--- config.mk ---
export PLATFORM = ihp-sg13g2
export DESIGN_NAME = mem_access_unit
export DESIGN_NICKNAME = d
export VERILOG_FILES = /design/src/rtl/lc3b_types.sv /design/src/rtl/byte_lane_unit.sv /design/src/rtl/mem_access_unit.sv
export SDC_FILE = /design/constraint.sdc
export NUM_CORES = 1
export LEC_CHECK = 0
export ABC_CLOCK_PERIOD_IN_PS = 2200
export BUFFER_PORTS_ARGS = -buffer_cell sg13g2_buf_4
export CORE_MARGIN = 17
export CORE_UTILIZATION = 55
export CTS_CLUSTER_DIAMETER = 80
export CTS_CLUSTER_SIZE = 5
export DETAILED_ROUTE_END_ITERATION = 16
export GPL_TIMING_DRIVEN = 1
export PLACE_DENSITY = 0.93
export REMOVE_ABC_BUFFERS = 1
export SETUP_SLACK_MARGIN = 0.3
export SLEW_MARGIN = 5
export SYNTH_ARGS = -nofsm -noshare
export SYNTH_HDL_FRONTEND = slang
export SYNTH_SLANG_ARGS = --single-unit
--- constraint.sdc ---
create_clock -name clk -period 2.2 [get_ports clk]
set_input_delay 0.44 -clock clk [delete_from_list [all_inputs] [get_ports clk]]
set_output_delay 0.44 -clock clk [all_outputs]
set_load 0.1 [all_outputs]
--- src/rtl/lc3b_types.sv ---
// Shared type definitions for the LC-3b memory datapath.
//
// Contents:
//   mem_op_t      memory operation carried from EX into MEM
//   isLoadOp      op returns data to WB (LDW, LDB, LDI)
//   isStoreOp     op writes memory (STW, STB, STI)
//   isIndirectOp  op fetches a pointer before the access (LDI, STI)
//   isByteOp      op touches a single byte lane (LDB, STB)
package lc3b_types;

    typedef enum logic [2:0] {
        NONE = 3'd0,
        LDW  = 3'd1,
        LDB  = 3'd2,
        STW  = 3'd3,
        STB  = 3'd4,
        LDI  = 3'd5,
        STI  = 3'd6
    } mem_op_t;

    function automatic logic isLoadOp(input mem_op_t op);
        return (op == LDW) || (op == LDB) || (op == LDI);
    endfunction

    function automatic logic isStoreOp(input mem_op_t op);
        return (op == STW) || (op == STB) || (op == STI);
    endfunction

    function automatic logic isIndirectOp(input mem_op_t op);
        return (op == LDI) || (op == STI);
    endfunction

    function automatic logic isByteOp(input mem_op_t op);
        return (op == LDB) || (op == STB);
    endfunction

endpackage

--- src/rtl/byte_lane_unit.sv ---
// Byte-lane helper for the memory access unit.
//
// Ports:
//   lane       in   LANE_W   byte lane selected by the low address bits
//   rdataWord  in   DATA_W   full word returned by memory
//   storeByte  in   8        byte to be written by a byte store
//   loadByte   out  DATA_W   selected lane of rdataWord, zero-extended
//   storeWord  out  DATA_W   storeByte replicated into every lane
//   laneMask   out  LANES    one-hot write enable for the selected lane
module byte_lane_unit #(
    parameter int DATA_W = 16,
    localparam int LANES  = DATA_W / 8,
    localparam int LANE_W = (LANES > 1) ? $clog2(LANES) : 1
) (
    input  logic [LANE_W-1:0] lane,
    input  logic [DATA_W-1:0] rdataWord,
    input  logic [7:0]        storeByte,
    output logic [DATA_W-1:0] loadByte,
    output logic [DATA_W-1:0] storeWord,
    output logic [LANES-1:0]  laneMask
);

    always_comb begin
        loadByte  = DATA_W'(rdataWord[8*int'(lane) +: 8]);
        storeWord = {LANES{storeByte}};
        laneMask  = LANES'(1) << lane;
    end

endmodule

--- src/rtl/mem_access_unit.sv ---
// MEM-stage access unit: sequences direct and indirect loads/stores to a
// single-port memory with a completion handshake, stalling the pipeline
// until the access finishes.
//
// Ports:
//   clk, reset        rising-edge clock, synchronous active-high reset
//   valid_in, op      MEM stage instruction valid and its memory op
//   addr_in, wdata_in effective byte address and store data from EX
//   mem_resp          memory completion strobe
//   mem_rdata         memory read data
//   mem_addr          memory address
//   mem_read          read request strobe
//   mem_write         write request strobe
//   mem_byte_enable   per-lane write mask (zero unless writing)
//   mem_wdata         memory write data
//   rdata_out         load result to WB, held until the next load
//   stall             freezes the upstream pipeline
//   done              one-cycle completion pulse
module mem_access_unit
    import lc3b_types::*;
#(
    parameter int DATA_W = 16,
    parameter int ADDR_W = 16,
    localparam int LANES  = DATA_W / 8,
    localparam int LANE_W = (LANES > 1) ? $clog2(LANES) : 1
) (
    input  logic              clk,
    input  logic              reset,
    input  logic              valid_in,
    input  mem_op_t           op,
    input  logic [ADDR_W-1:0] addr_in,
    input  logic [DATA_W-1:0] wdata_in,
    input  logic              mem_resp,
    input  logic [DATA_W-1:0] mem_rdata,
    output logic [ADDR_W-1:0] mem_addr,
    output logic              mem_read,
    output logic              mem_write,
    output logic [LANES-1:0]  mem_byte_enable,
    output logic [DATA_W-1:0] mem_wdata,
    output logic [DATA_W-1:0] rdata_out,
    output logic              stall,
    output logic              done
);

    typedef enum logic [1:0] {IDLE, PTR, ACCESS, DONE} state_t;

    localparam logic [ADDR_W-1:0] LANE_BITS = ADDR_W'((1 << LANE_W) - 1);

    state_t            state, stateNext;
    mem_op_t           opQ;
    logic [ADDR_W-1:0] addrQ, ptrQ;
    logic [DATA_W-1:0] wdataQ;
    logic              accept, ptrLoad, resultLoad;
    logic [DATA_W-1:0] loadByte, storeWord;
    logic [LANES-1:0]  laneMask;

    function automatic logic [ADDR_W-1:0] alignDown(input logic [ADDR_W-1:0] a);
        return a & ~LANE_BITS;
    endfunction

    byte_lane_unit #(.DATA_W(DATA_W)) u_byteLanes (
        .lane      (addrQ[LANE_W-1:0]),
        .rdataWord (mem_rdata),
        .storeByte (wdataQ[7:0]),
        .loadByte  (loadByte),
        .storeWord (storeWord),
        .laneMask  (laneMask)
    );

    // Outputs depend only on state and latched registers; the live op,
    // address and data inputs are looked at solely when accepting in IDLE.
    always_comb begin
        stateNext       = state;
        mem_addr        = '0;
        mem_read        = 1'b0;
        mem_write       = 1'b0;
        mem_byte_enable = '0;
        mem_wdata       = '0;
        stall           = 1'b0;
        done            = 1'b0;
        accept          = 1'b0;
        ptrLoad         = 1'b0;
        resultLoad      = 1'b0;
        case (state)
            IDLE: begin
                if (valid_in && op != NONE) begin
                    accept    = 1'b1;
                    stall     = 1'b1;
                    stateNext = isIndirectOp(op) ? PTR : ACCESS;
                end
            end
            PTR: begin
                stall    = 1'b1;
                mem_read = 1'b1;
                mem_addr = alignDown(addrQ);
                if (mem_resp) begin
                    ptrLoad   = 1'b1;
                    stateNext = ACCESS;
                end
            end
            ACCESS: begin
                stall = 1'b1;
                if (isByteOp(opQ))
                    mem_addr = addrQ;
                else
                    mem_addr = alignDown(isIndirectOp(opQ) ? ptrQ : addrQ);
                mem_read  = isLoadOp(opQ);
                mem_write = isStoreOp(opQ);
                if (isStoreOp(opQ)) begin
                    mem_byte_enable = isByteOp(opQ) ? laneMask : '1;
                    mem_wdata       = isByteOp(opQ) ? storeWord : wdataQ;
                end
                if (mem_resp) begin
                    resultLoad = isLoadOp(opQ);
                    stateNext  = DONE;
                end
            end
            DONE: begin
                done      = 1'b1;
                stateNext = IDLE;
            end
            default: stateNext = IDLE;
        endcase
        // Reset is synchronous, so the state register may still hold a busy
        // state during the reset cycle; silence every request immediately.
        if (reset) begin
            stateNext       = IDLE;
            mem_addr        = '0;
            mem_read        = 1'b0;
            mem_write       = 1'b0;
            mem_byte_enable = '0;
            mem_wdata       = '0;
            stall           = 1'b0;
            done            = 1'b0;
            accept          = 1'b0;
            ptrLoad         = 1'b0;
            resultLoad      = 1'b0;
        end
    end

    always_ff @(posedge clk) begin
        if (reset) begin
            state     <= IDLE;
            opQ       <= NONE;
            addrQ     <= '0;
            wdataQ    <= '0;
            ptrQ      <= '0;
            rdata_out <= '0;
        end else begin
            state <= stateNext;
            if (accept) begin
                opQ    <= op;
                addrQ  <= addr_in;
                wdataQ <= wdata_in;
            end
            if (ptrLoad)
                ptrQ <= ADDR_W'(mem_rdata);
            if (resultLoad)
                rdata_out <= isByteOp(opQ) ? loadByte : mem_rdata;
        end
    end

endmodule

==> results.md, run 1 <==
- Drt via density: 5.54
- WL final: 16.8 mm
- Avg Inst Size Synth: 16.5 um2
- Total Nets Final: 695
- Final RePlAce weighted congestion: 0.535
- Tapcells: 0
- Die area: 0.0213 mm2
- Max-fanout violation count: 1
- Metal2 WL: 9.31 mm
- Final setup viols: 0
- Synth cell types: 28
- Boundary Pins: 109
- Initial core utilization: 0.565
- Worst clock skew: 0.00300 ns
- Critical path data required time: 1.76 ns
- Crit. End Element: primary output
- Die X: 146 um
- Antenna Nets Post-Route: 0
- Reg-to-Reg Start: state[0]$_SDFFE_PP0P_
- Sequential fraction of the synthesis area: 0.483
- Hold depth: 3
- Power Density: 324 mW/mm2
- DR WL Metal4: 794 um
- Total CTS buffers: 17
- Sink Count: 68
- Vias in the first global route: 3660
- Post-synth top flop: dfrbpq_1
- Max cap viols: 0
- Clock H-tree levels: 4
- DP HPWL: 12.3 mm
- Slew margin rel.: 0.790
- Worst Path Arrival: 1.44 ns
- F_max: 533 MHz
- R2R Setup Slk: 0.72 ns
- First-pass GRT wire length: 24.4 mm
- Overflow after GRT: 0
- DR WL Metal3: 6.74 mm
- Hold WC Path Type: input pin to register
- Final hold violations: 0
- Hold_sp: wdata_in[13]
- Hold Path End: wdataQ[13]$_SDFFE_PP0P_
- Number of hold buffers added after cts: 0
- Peak VDD IR: 6.94 mV
- Final core utilization: 0.808
- Final worst path period share: 0.853
- Ys Warns: 1
- Crit Path Category: register to primary output
- # DRC: 0
- Slew Viols, Final: 0
- Setup TNS: 0 ns
- Worst Tran Pin Value: 0.526 ns
- Leakage: 246 nW
- Clock root buffer: buf_4
- Vias: 3598
- CTS tree: done
- Total Routing Usage GR: 0.102
- Status: finished, violations left
- Startpoint Class: register
- Syn Inst Count: 419
- Initial antenna violation count: 0
- Layout cell share with drive strength beyond 1: 0.331
- FP Rows: 29
- Critical Path Fanout Max: 7
- Chip height: 146 um
- Wirelength per Cell: 25.9 um
- Worst-Skew Late Latency: 0.33 ns
- Core area: 0.0122 mm2
- Clock Pin Slew Worst Setup and Hold Paths: 0.03 ns
- Reg2Reg Depth: 5
- Largest net degree at the start of global routing: 17
- Port Buffer Count: 108
- Yosys reg bits: 68
- P&R area growth vs syn: 43.0%
- Worst R2R End: ptrQ[14]$_SDFFE_PP0P_
- 1st-iter DRT viols: 228
- Failing checks: max-fanout violations
- Initial DRT Pass Iterations: 4
- Minimum clock period: 1.88 ns
- Synthesized cell area: 0.00690 mm2
- Ant diodes: 0
- Unrepaired setup endpoints after global routing: true
- CTS max path bufs: 2
## synth_stat cells (all sizes together) (3+ instances only)
| cell type | count | area (um2) |
|---|---|---|
| nand2 | 107 | 885 |
| dfrbpq | 68 | 3330 |
| a21oi | 58 | 695 |
| mux2 | 31 | 562 |
| inv | 30 | 163 |
| buf | 29 | 301 |
| nor2b | 26 | 240 |
| o21ai | 24 | 218 |
| and2 | 11 | 99.8 |
| or4 | 8 | 116 |
| nor2 | 6 | 43.5 |
| nand2b | 4 | 36.3 |
| nand3 | 3 | 27.2 |
| nand3b | 3 | 38.1 |
## layer usage
layer	global-route usage	up-vias	share of wire
Metal5	0	-	0
Metal4	0.00108	0	0.047
Metal3	0.151	126	0.40
Metal2	0.271	1667	0.55
Metal1	-	1805	-
## what timing repair did
action                                  4_1_cts  5_1_grt
setup buffers                                 1       17
endpoints found under the setup margin       25       31
gates resized for setup                       9       46
endpoints found under the hold margin         0        0
pin swaps                                     1        5
## worst max path at each step
stage | startpoint | to | slack (ns)
CTS | opQ[0]$_SDFFE_PP0P_ | mem_addr[2] | 0.30
global route | opQ[0]$_SDFFE_PP0P_ | mem_addr[2] | 0.24
detailed placement | reset | mem_wdata[1] | 0.37
floorplan | reset | mem_addr[10] | 0.05
global placement | reset | mem_wdata[6] | 0.41
finish | opQ[2]$_SDFFE_PP0P_ | mem_byte_enable[1] | 0.32
## registers in the layout, summed over array words and instances, names as in the netlist
name       count
ptrQ          15
addrQ         16
rdata_out     16
state          2
opQ            3
wdataQ        16
## critical path, cell delays in order (launching register included)
cell and delay [ns]:
dfrbpq_1 0.23, inv_1 0.12, nand3_1 0.10, a21o_2 0.19, buf_1 0.16, a21oi_1 0.16, buf_8 0.15
## layout make-up
class / instances / area, um2
Timing Repair Buffer: 164 / 2270
Multi-Input combinational cell: 291 / 3140
Sequential cell: 68 / 3340
Tie cell: 68 / 494
Fill cell: 419 / 2340
Clock buffer: 17 / 392
Clock inverter: 12 / 65.3
Inverter: 30 / 165
## metrics by stage
stage                     area, um2  setup slack (ns)  std cells  hold WS (ns)  total power [mW]
after floorplan                7090            0.0468        457         0.280              2.06
after global routing           9870             0.241        650         0.244              3.30
after CTS                      9430             0.298        633         0.258              3.15
final                          9870             0.323        650         0.272              3.19
after global placement         8940             0.413        603         0.294              2.21
after detailed placement       8940             0.370        603         0.299              2.23
## where the power goes
part	internal [mW]	total [mW]	switching, mW
clock network	0.563	0.924	0.360
registers	1.77	1.80	0.0288
logic	0.187	0.475	0.287
total	2.52	3.19	0.676
## cells by family (layout without fill, tap and decap cells)
| kind of cell | Yosys count | in the layout | synth area share |
|---|---|---|---|
| muxes | 31 | 31 | 0.0815 |
| AOI/OAI and AO/OA | 84 | 84 | 0.136 |
| xor gates and xnor gates | 3 | 3 | 0.00631 |
| DFF | 68 | 68 | 0.483 |
| other | 1 | 68 | 0.00105 |
| and+or+nand+nor | 173 | 173 | 0.226 |
| buffers and inverters | 59 | 223 | 0.0673 |
## cell usage in the layout, fill, tap and decap left out, drive strengths merged
cell type	synthesis	routed
tiehi	1	68
a22oi	1	1
or2	1	1
nor4	2	2
buf	29	181
a21oi	58	58
nand3b	3	3
and2	11	11
nor2	6	6
or4	8	8
nand3	3	3
a21o	1	1
nand2b	4	4
xor2	1	1
nand2	107	107
inv	30	42
xnor2	2	2
o21ai	24	24
nor2b	26	26
mux2	31	31
nor3	2	2
dfrbpq	68	68
No activity file was read; power rests on OpenSTA's default activity.
==> run 2, diff against run 1 <==
--- a/config.mk
+++ b/config.mk
@@ -14,6 +14,7 @@
 export DETAILED_ROUTE_END_ITERATION = 16
 export GPL_TIMING_DRIVEN = 1
 export PLACE_DENSITY = 0.93
+export RECOVER_POWER = 100
 export REMOVE_ABC_BUFFERS = 1
 export SETUP_SLACK_MARGIN = 0.3
 export SLEW_MARGIN = 5
==> constraint.sdc (replaced) <==
create_clock -name clk -period 2.2 [get_ports clk]
set_input_delay 0.44 -clock clk [delete_from_list [all_inputs] [get_ports clk]]
set_output_delay 0.44 -clock clk [all_outputs]
set_load 0.005 [all_outputs]
==> run 2 against run 1 <==
The run still ends with max-fanout violations unresolved. Non-clock buffer count down 12. Fmax down 2.8%. Wire length down 7.4%. Total power down 3.9%. Critical path depth unchanged. Count of clock-buffer cells in the layout unchanged. Critical path type unchanged. Critical endpoint is now mem_wdata[15]. Largest power group unchanged.
==> results.md, run 2 (same netlist as run 1, synthesis figures left out) <==
- Status: finished, violations left
- Failing checks: max-fanout violations
- CTS max path bufs: 2 (unchanged)
- Max cap viols: 0 (unchanged)
- Leakage: 241 nW (-1.9%)
- Tapcells: 0 (unchanged)
- Final RePlAce weighted congestion: 0.541 (+1.0%)
- Worst R2R End: rdata_out[4]$_SDFFE_PP0P_
- Initial antenna violation count: 0 (unchanged)
- Startpoint Class: register
- Unrepaired setup endpoints after global routing: false
- Clock root buffer: buf_4
- Hold Path End: wdataQ[13]$_SDFFE_PP0P_
- Max-fanout violation count: 1 (unchanged)
- Hold depth: 2 (-1)
- Total Nets Final: 683 (-1.7%)
- Power Density: 329 mW/mm2 (+1.5%)
- F_max: 518 MHz (-2.8%)
- Worst clock skew: 0.00296 ns (-0.0000363 ns)
- Wirelength per Cell: 24.4 um (-5.7%)
- Max stage delay cell, worst path: dfrbpq_1
- Clock Pin Slew Worst Setup and Hold Paths: 0.03 ns (about the same)
- Gr busiest metal: Metal2
- Antenna Nets Post-Route: 0 (unchanged)
- Most common cell after layout, fill and taps aside: nand2_1
- Hold WS: 0.268 ns (-0.00377 ns)
- First-pass GRT wire length: 24.3 mm (-0.44%)
- Layout cell share with drive strength beyond 1: 0.221 (-0.110)
- Critical path's top delay family: buffers and inverters
- Grt Metal4 use: 0 (-0.00108)
- Grt Metal2 use: 0.272 (+0.00130)
- # DRC: 0 (unchanged)
- Final hold violations: 0 (unchanged)
- Sink Count: 68 (unchanged)
- Drt via density: 5.34 (-3.5%)
- Core area: 0.0122 mm2 (unchanged)
- Final setup viols: 0 (unchanged)
- Hold WC Path Type: input pin to register
- Hold_sp: reset
- 1st-iter DRT viols: 264 (+16%)
- Boundary Pins: 109 (unchanged)
- Buf+Inv Stages, Crit Path: 2 (-1)
- Worst Tran Pin Value: 0.472 ns (-0.0534 ns)
- P&R area growth vs syn: 35.3%
- Worst path cell trace: nor2b_1 > nand2_1 > a21o_1 > buf_1 > a21oi_1 > dlygate4sd2_1
- Die area: 0.0213 mm2 (unchanged)
- Peak VDD IR: 7.79 mV (+12%)
- Minimum clock period: 1.93 ns (+0.0542 ns)
- Largest net degree at the start of global routing: 17 (unchanged)
- Final worst path period share: 0.878 (+0.0246)
- Number of hold buffers added after cts: 0 (unchanged)
- Reg2Reg Depth: 7 (+2)
- Total CTS buffers: 17 (unchanged)
- Initial core utilization: 0.565 (unchanged)
- Critical path data required time: 1.76 ns (about the same)
- WP depth: 6 (unchanged)
- Critical Path Fanout Max: 8 (+1)
- Slew Viols, Final: 0 (unchanged)
- Ant diodes: 0 (unchanged)
- DP HPWL: 12.3 mm (-0.54%)
- Slew margin rel.: 0.812 (+0.0213)
- FP Rows: 29 (unchanged)
- Die X: 146 um (unchanged)
- Total Routing Usage GR: 0.102 (-0.000374)
- Vias: 3407 (-5.3%)
- Vias in the first global route: 3602 (-1.6%)
- WL final: 15.6 mm (-7.4%)
- Reg-to-Reg Start: opQ[0]$_SDFFE_PP0P_
- Worst Path Arrival: 1.49 ns (+0.05 ns)
- Overflow after GRT: 0 (unchanged)
- Worst-Skew Late Latency: 0.33 ns (about the same)
- Clock H-tree levels: 4 (unchanged)
- Top Registers: addrQ: 16 flops, rdata_out: 16 flops, wdataQ: 16 flops
- Port Buffer Count: 108 (unchanged)
- Crit Path Category: register to primary output
- CTS tree: done
- Crit. End Element: primary output
- Chip height: 146 um (unchanged)
- Metal3 Resource Use GR: 0.149 (-0.00147)
- R2R Setup Slk: 0.65 ns (-0.07 ns)
- CP peak stage delay: 0.25 ns (+0.02 ns)
- Initial DRT Pass Iterations: 4 (unchanged)
- Setup TNS: 0 ns (unchanged)
- Most frequent cells in the layout: nand2_1 (95), buf_4 (79), tiehi (68)
## run 2: power breakdown
part           total [mW]  switching (mW)  internal, mW
combinational       0.354           0.200         0.153
sequential           1.79          0.0280          1.77
clock               0.922           0.358         0.563
## run 2: timing repair
action / CTS / global route
pin swaps: 1 / 0
endpoints found under the setup margin: 11 / 29
resized for setup: 2 / 6
setup buffers: 1 / 3
## run 2: stage by stage
| step | cells | area (um2) | setup WS (ns) | power, mW | util |
|---|---|---|---|---|---|
| 6_report | 638 | 9340 | 0.269 | 3.07 | 0.765 |
| 5_1_grt | 638 | 9340 | 0.149 | 3.17 | 0.765 |
| 4_1_cts | 635 | 9420 | 0.324 | 3.09 | 0.772 |
| 3_5_place_dp | 605 | 8950 | 0.448 | 2.17 | 0.734 |
| 3_3_place_gp | 605 | 8950 | 0.504 | 2.15 | 0.734 |
| 2_1_floorplan | 457 | 7090 | 0.0867 | 2.00 | - |
## run 2: worst max-delay path by stage
stage	start	slack, ns	to
2_1_floorplan	valid_in	0.09	wdataQ[0]$_SDFFE_PP0P_
3_3_place_gp	reset	0.50	mem_addr[11]
3_5_place_dp	reset	0.45	mem_addr[7]
4_1_cts	state[1]$_SDFFE_PP0P_	0.32	mem_wdata[1]
5_1_grt	state[0]$_SDFFE_PP0P_	0.15	mem_wdata[14]
6_report	state[0]$_SDFFE_PP0P_	0.27	mem_wdata[15]
## run 2: final cells by class
| cell class | instances | area [um2] |
|---|---|---|
| inverters | 30 | 163 |
| tie cells | 68 | 494 |
| multi-input cells | 291 | 3000 |
| repair buffers | 152 | 1900 |
| flip-flops and latches | 68 | 3330 |
| clock inverters | 12 | 65.3 |
| clock buffers | 17 | 392 |
| fillers | 543 | 2870 |
## run 2: layer usage
layer,routed length (um),up-vias,share of wire
Metal1,-,1781,-
Metal5,0,-,0
Metal2,8830,1554,0.57
Metal3,6380,72,0.41
Metal4,375,0,0.024
==> run 3, diff against run 2 <==
--- a/config.mk
+++ b/config.mk
@@ -7,9 +7,10 @@
 export LEC_CHECK = 0
 export ABC_CLOCK_PERIOD_IN_PS = 2200
 export BUFFER_PORTS_ARGS = -buffer_cell sg13g2_buf_4
+export CAP_MARGIN = 20
 export CORE_MARGIN = 17
 export CORE_UTILIZATION = 55
-export CTS_CLUSTER_DIAMETER = 80
+export CTS_CLUSTER_DIAMETER = 30
 export CTS_CLUSTER_SIZE = 5
 export DETAILED_ROUTE_END_ITERATION = 16
 export GPL_TIMING_DRIVEN = 1
==> constraint.sdc (replaced) <==
create_clock -name clk -period 2.2 [get_ports clk]
set_input_delay 0 -clock clk [delete_from_list [all_inputs] [get_ports clk]]
set_output_delay 0 -clock clk [all_outputs]
set_load 0.005 [all_outputs]
==> run 3 against run 2 <==
The run still ends with max-fanout violations unresolved. Total power up 4.0%. Cell area up 10%. Setup slack better by 0.023 ns. First-iteration DRC count up 100%. Die area unchanged. Clock skew up 0.0018 ns. Flip-flop and latch count unchanged. Critical path depth up 1. Core utilization up 7.8 points. Combinational power up 27%. Sequential power about the same. Critical path type unchanged.
==> results.md, run 3 (same netlist as run 1, synthesis figures left out) <==
- Peak VDD IR: 7.32 mV (-6.0%)
- Unrepaired setup endpoints after global routing: false
- Worst path cell trace: buf_1 > xnor2_1 > nor4_1 > buf_1 > nand2_1 > o21ai_1 > dlygate4sd2_1
- Core area: 0.0122 mm2 (unchanged)
- Cell repeated most along the worst path: buf_1
- Reg2Reg Depth: 7 (unchanged)
- Final hold violations: 0 (unchanged)
- Overflow after GRT: 0 (unchanged)
- Clock H-tree levels: 4 (unchanged)
- Reg area: 0.00333 mm2 (about the same)
- Total Routing Usage GR: 0.129 (+0.0275)
- Ant diodes: 0 (unchanged)
- Clock root buffer: buf_4
- Buf+Inv Stages, Crit Path: 3 (+1)
- Initial DRT Pass Iterations: 4 (unchanged)
- Status: finished, violations left
- Setup TNS: 0 ns (unchanged)
- Minimum clock period: 1.91 ns (-0.0229 ns)
- Worst clock skew: 0.00476 ns (+0.00180 ns)
- Vias in the first global route: 4095 (+14%)
- Sink Count: 68 (unchanged)
- CP peak stage delay: 0.43 ns (+0.18 ns)
- Largest net degree at the start of global routing: 17 (unchanged)
- Slew margin rel.: 0.777 (-0.0345)
- CTS max path bufs: 2 (unchanged)
- DP HPWL: 12.3 mm (about the same)
- Die area: 0.0213 mm2 (unchanged)
- Startpoint Class: register
- Antenna Nets Post-Route: 0 (unchanged)
- Worst Tran Pin Value: 0.559 ns (+0.0864 ns)
- Worst R2R End: addrQ[10]$_SDFFE_PP0P_
- Leakage: 215 nW (-11%)
- Critical path's top delay family: buffers and inverters
- Power Density: 310 mW/mm2 (-5.6%)
- Slew Viols, Final: 0 (unchanged)
- Final Power: 3.19 mW (+4.0%)
- Max-fanout violation count: 1 (unchanged)
- 1st-iter DRT viols: 528 (+100%)
- WL final: 20.1 mm (+29%)
- Post_cts resized: 0 (-2)
- Max cap viols: 0 (unchanged)
- Final RePlAce weighted congestion: 0.533 (-1.4%)
- Hold Path End: addrQ[13]$_SDFFE_PP0P_
- WP depth: 7 (+1)
- FP Rows: 29 (unchanged)
- Critical Path Fanout Max: 8 (unchanged)
- Hold WS: 0.207 ns (-0.0607 ns)
- Max stage delay cell, worst path: nor4_1
- Die X: 146 um (unchanged)
- Top Registers: addrQ: 16 flops, rdata_out: 16 flops, wdataQ: 16 flops
- Drt via density: 5.90 (+10%)
- Total Nets Final: 746 (+9.2%)
- Boundary Pins: 109 (unchanged)
- Final setup viols: 0 (unchanged)
- First-pass GRT wire length: 30.5 mm (+26%)
- # DRC: 0 (unchanged)
- Hold WC Path Type: input pin to register
- Most frequent cells in the layout: nand2_1 (87), dfrbpq_1 (68), tiehi (68)
- Final core utilization: 0.843 (+0.0776)
- Reg-to-Reg Start: state[0]$_SDFFE_PP0P_
- Crit. End Element: primary output
- Port Buffer Count: 108 (unchanged)
- Final worst path period share: 0.867 (-0.0104)
- Critical path data required time: 2.20 ns (+0.44 ns)
- Clock Pin Slew Worst Setup and Hold Paths: 0.04 ns (about the same)
- Wirelength per Cell: 28.7 um (+17%)
- Most common cell after layout, fill and taps aside: nand2_1
- Tapcells: 0 (unchanged)
- F_max: 524 MHz (+1.2%)
- Failing checks: max-fanout violations
- P&R area growth vs syn: 49.1%
- Crit Path Category: register to primary output
- Layout cell share with drive strength beyond 1: 0.160 (-0.0612)
- CTS tree: done
- Chip height: 146 um (unchanged)
- Worst Path Arrival: 1.91 ns (+0.42 ns)
- Initial antenna violation count: 0 (unchanged)
- Total CTS buffers: 17 (unchanged)
- Fill count: 390 (-28%)
- R2R Setup Slk: 0.46 ns (-0.19 ns)
- Worst-Skew Late Latency: 0.34 ns (about the same)
- Multi-input logic area: 0.00298 mm2 (-0.67%)
- Hold_sp: addr_in[13]
- Vias: 4134 (+21%)
- Hold depth: 4 (+2)
- Initial core utilization: 0.565 (unchanged)
## run 3: cell types whose count changed in the layout (fill, tap and decap cells not counted), sizes merged
| cell | change |
|---|---|
| dlygate4sd3 | +59 |
| dlygate4sd2 | +21 |
| buf | -17 |
## run 3: through the flow
stage | instances | cell area (um2) | setup WS, ns
global placement | 601 | 8920 | 0.774
finish | 701 | 10300 | 0.292
floorplan | 457 | 7090 | 0.291
detailed placement | 601 | 8920 | 0.687
global route | 701 | 10300 | 0.170
CTS | 689 | 10300 | 0.406
## run 3: power breakdown
| part | total, mW | switching (mW) | internal, mW |
|---|---|---|---|
| clock | 0.948 | 0.384 | 0.564 |
| sequential | 1.80 | 0.0314 | 1.76 |
| combinational | 0.449 | 0.235 | 0.213 |
| total | 3.19 | 0.651 | 2.54 |
## run 3: area by class of cell
class | instances | area share
Tie cell | 68 | 0.0480
Multi-Input combinational cell | 291 | 0.289
Inverter | 30 | 0.0159
Clock buffer | 17 | 0.0381
Sequential cell | 68 | 0.324
Timing Repair Buffer | 215 | 0.278
Clock inverter | 12 | 0.00635
## run 3: worst reg2reg max path, stage by stage (launching register included)
cell	delay, ns
dfrbpq_1	0.23
nor2_1	0.15
nand3b_1	0.25
buf_1	0.21
buf_1	0.19
nand2_1	0.11
a21oi_2	0.08
dlygate4sd3_1	0.39
## run 3: what timing repair did
item	in CTS	in global routing
setup buffers	0	12
setup endpoints to repair	0	10
endpoints found under the hold margin	68	0
hold buffers	59	0
## run 3: worst max-delay path by stage
stage,endpoint,from,slack (ns)
after global routing,mem_addr[14],opQ[0]$_SDFFE_PP0P_,0.17
after global placement,ptrQ[13]$_SDFFE_PP0P_,state[0]$_SDFFE_PP0P_,0.77
after floorplan,wdataQ[0]$_SDFFE_PP0P_,state[0]$_SDFFE_PP0P_,0.29
after CTS,addrQ[10]$_SDFFE_PP0P_,state[0]$_SDFFE_PP0P_,0.41
final,mem_addr[14],opQ[0]$_SDFFE_PP0P_,0.29
after detailed placement,ptrQ[6]$_SDFFE_PP0P_,state[0]$_SDFFE_PP0P_,0.69
## run 3: per-layer routing
| metal | share of wire | up-vias | wire, um | track usage |
|---|---|---|---|---|
| Metal2 | 0.54 | 1964 | 10800 | 0.361 |
| Metal3 | 0.37 | 267 | 7490 | 0.168 |
| Metal1 | - | 1903 | - | - |
| Metal5 | 0 | - | 0 | 0 |
| Metal4 | 0.089 | 0 | 1780 | 0.0134 |
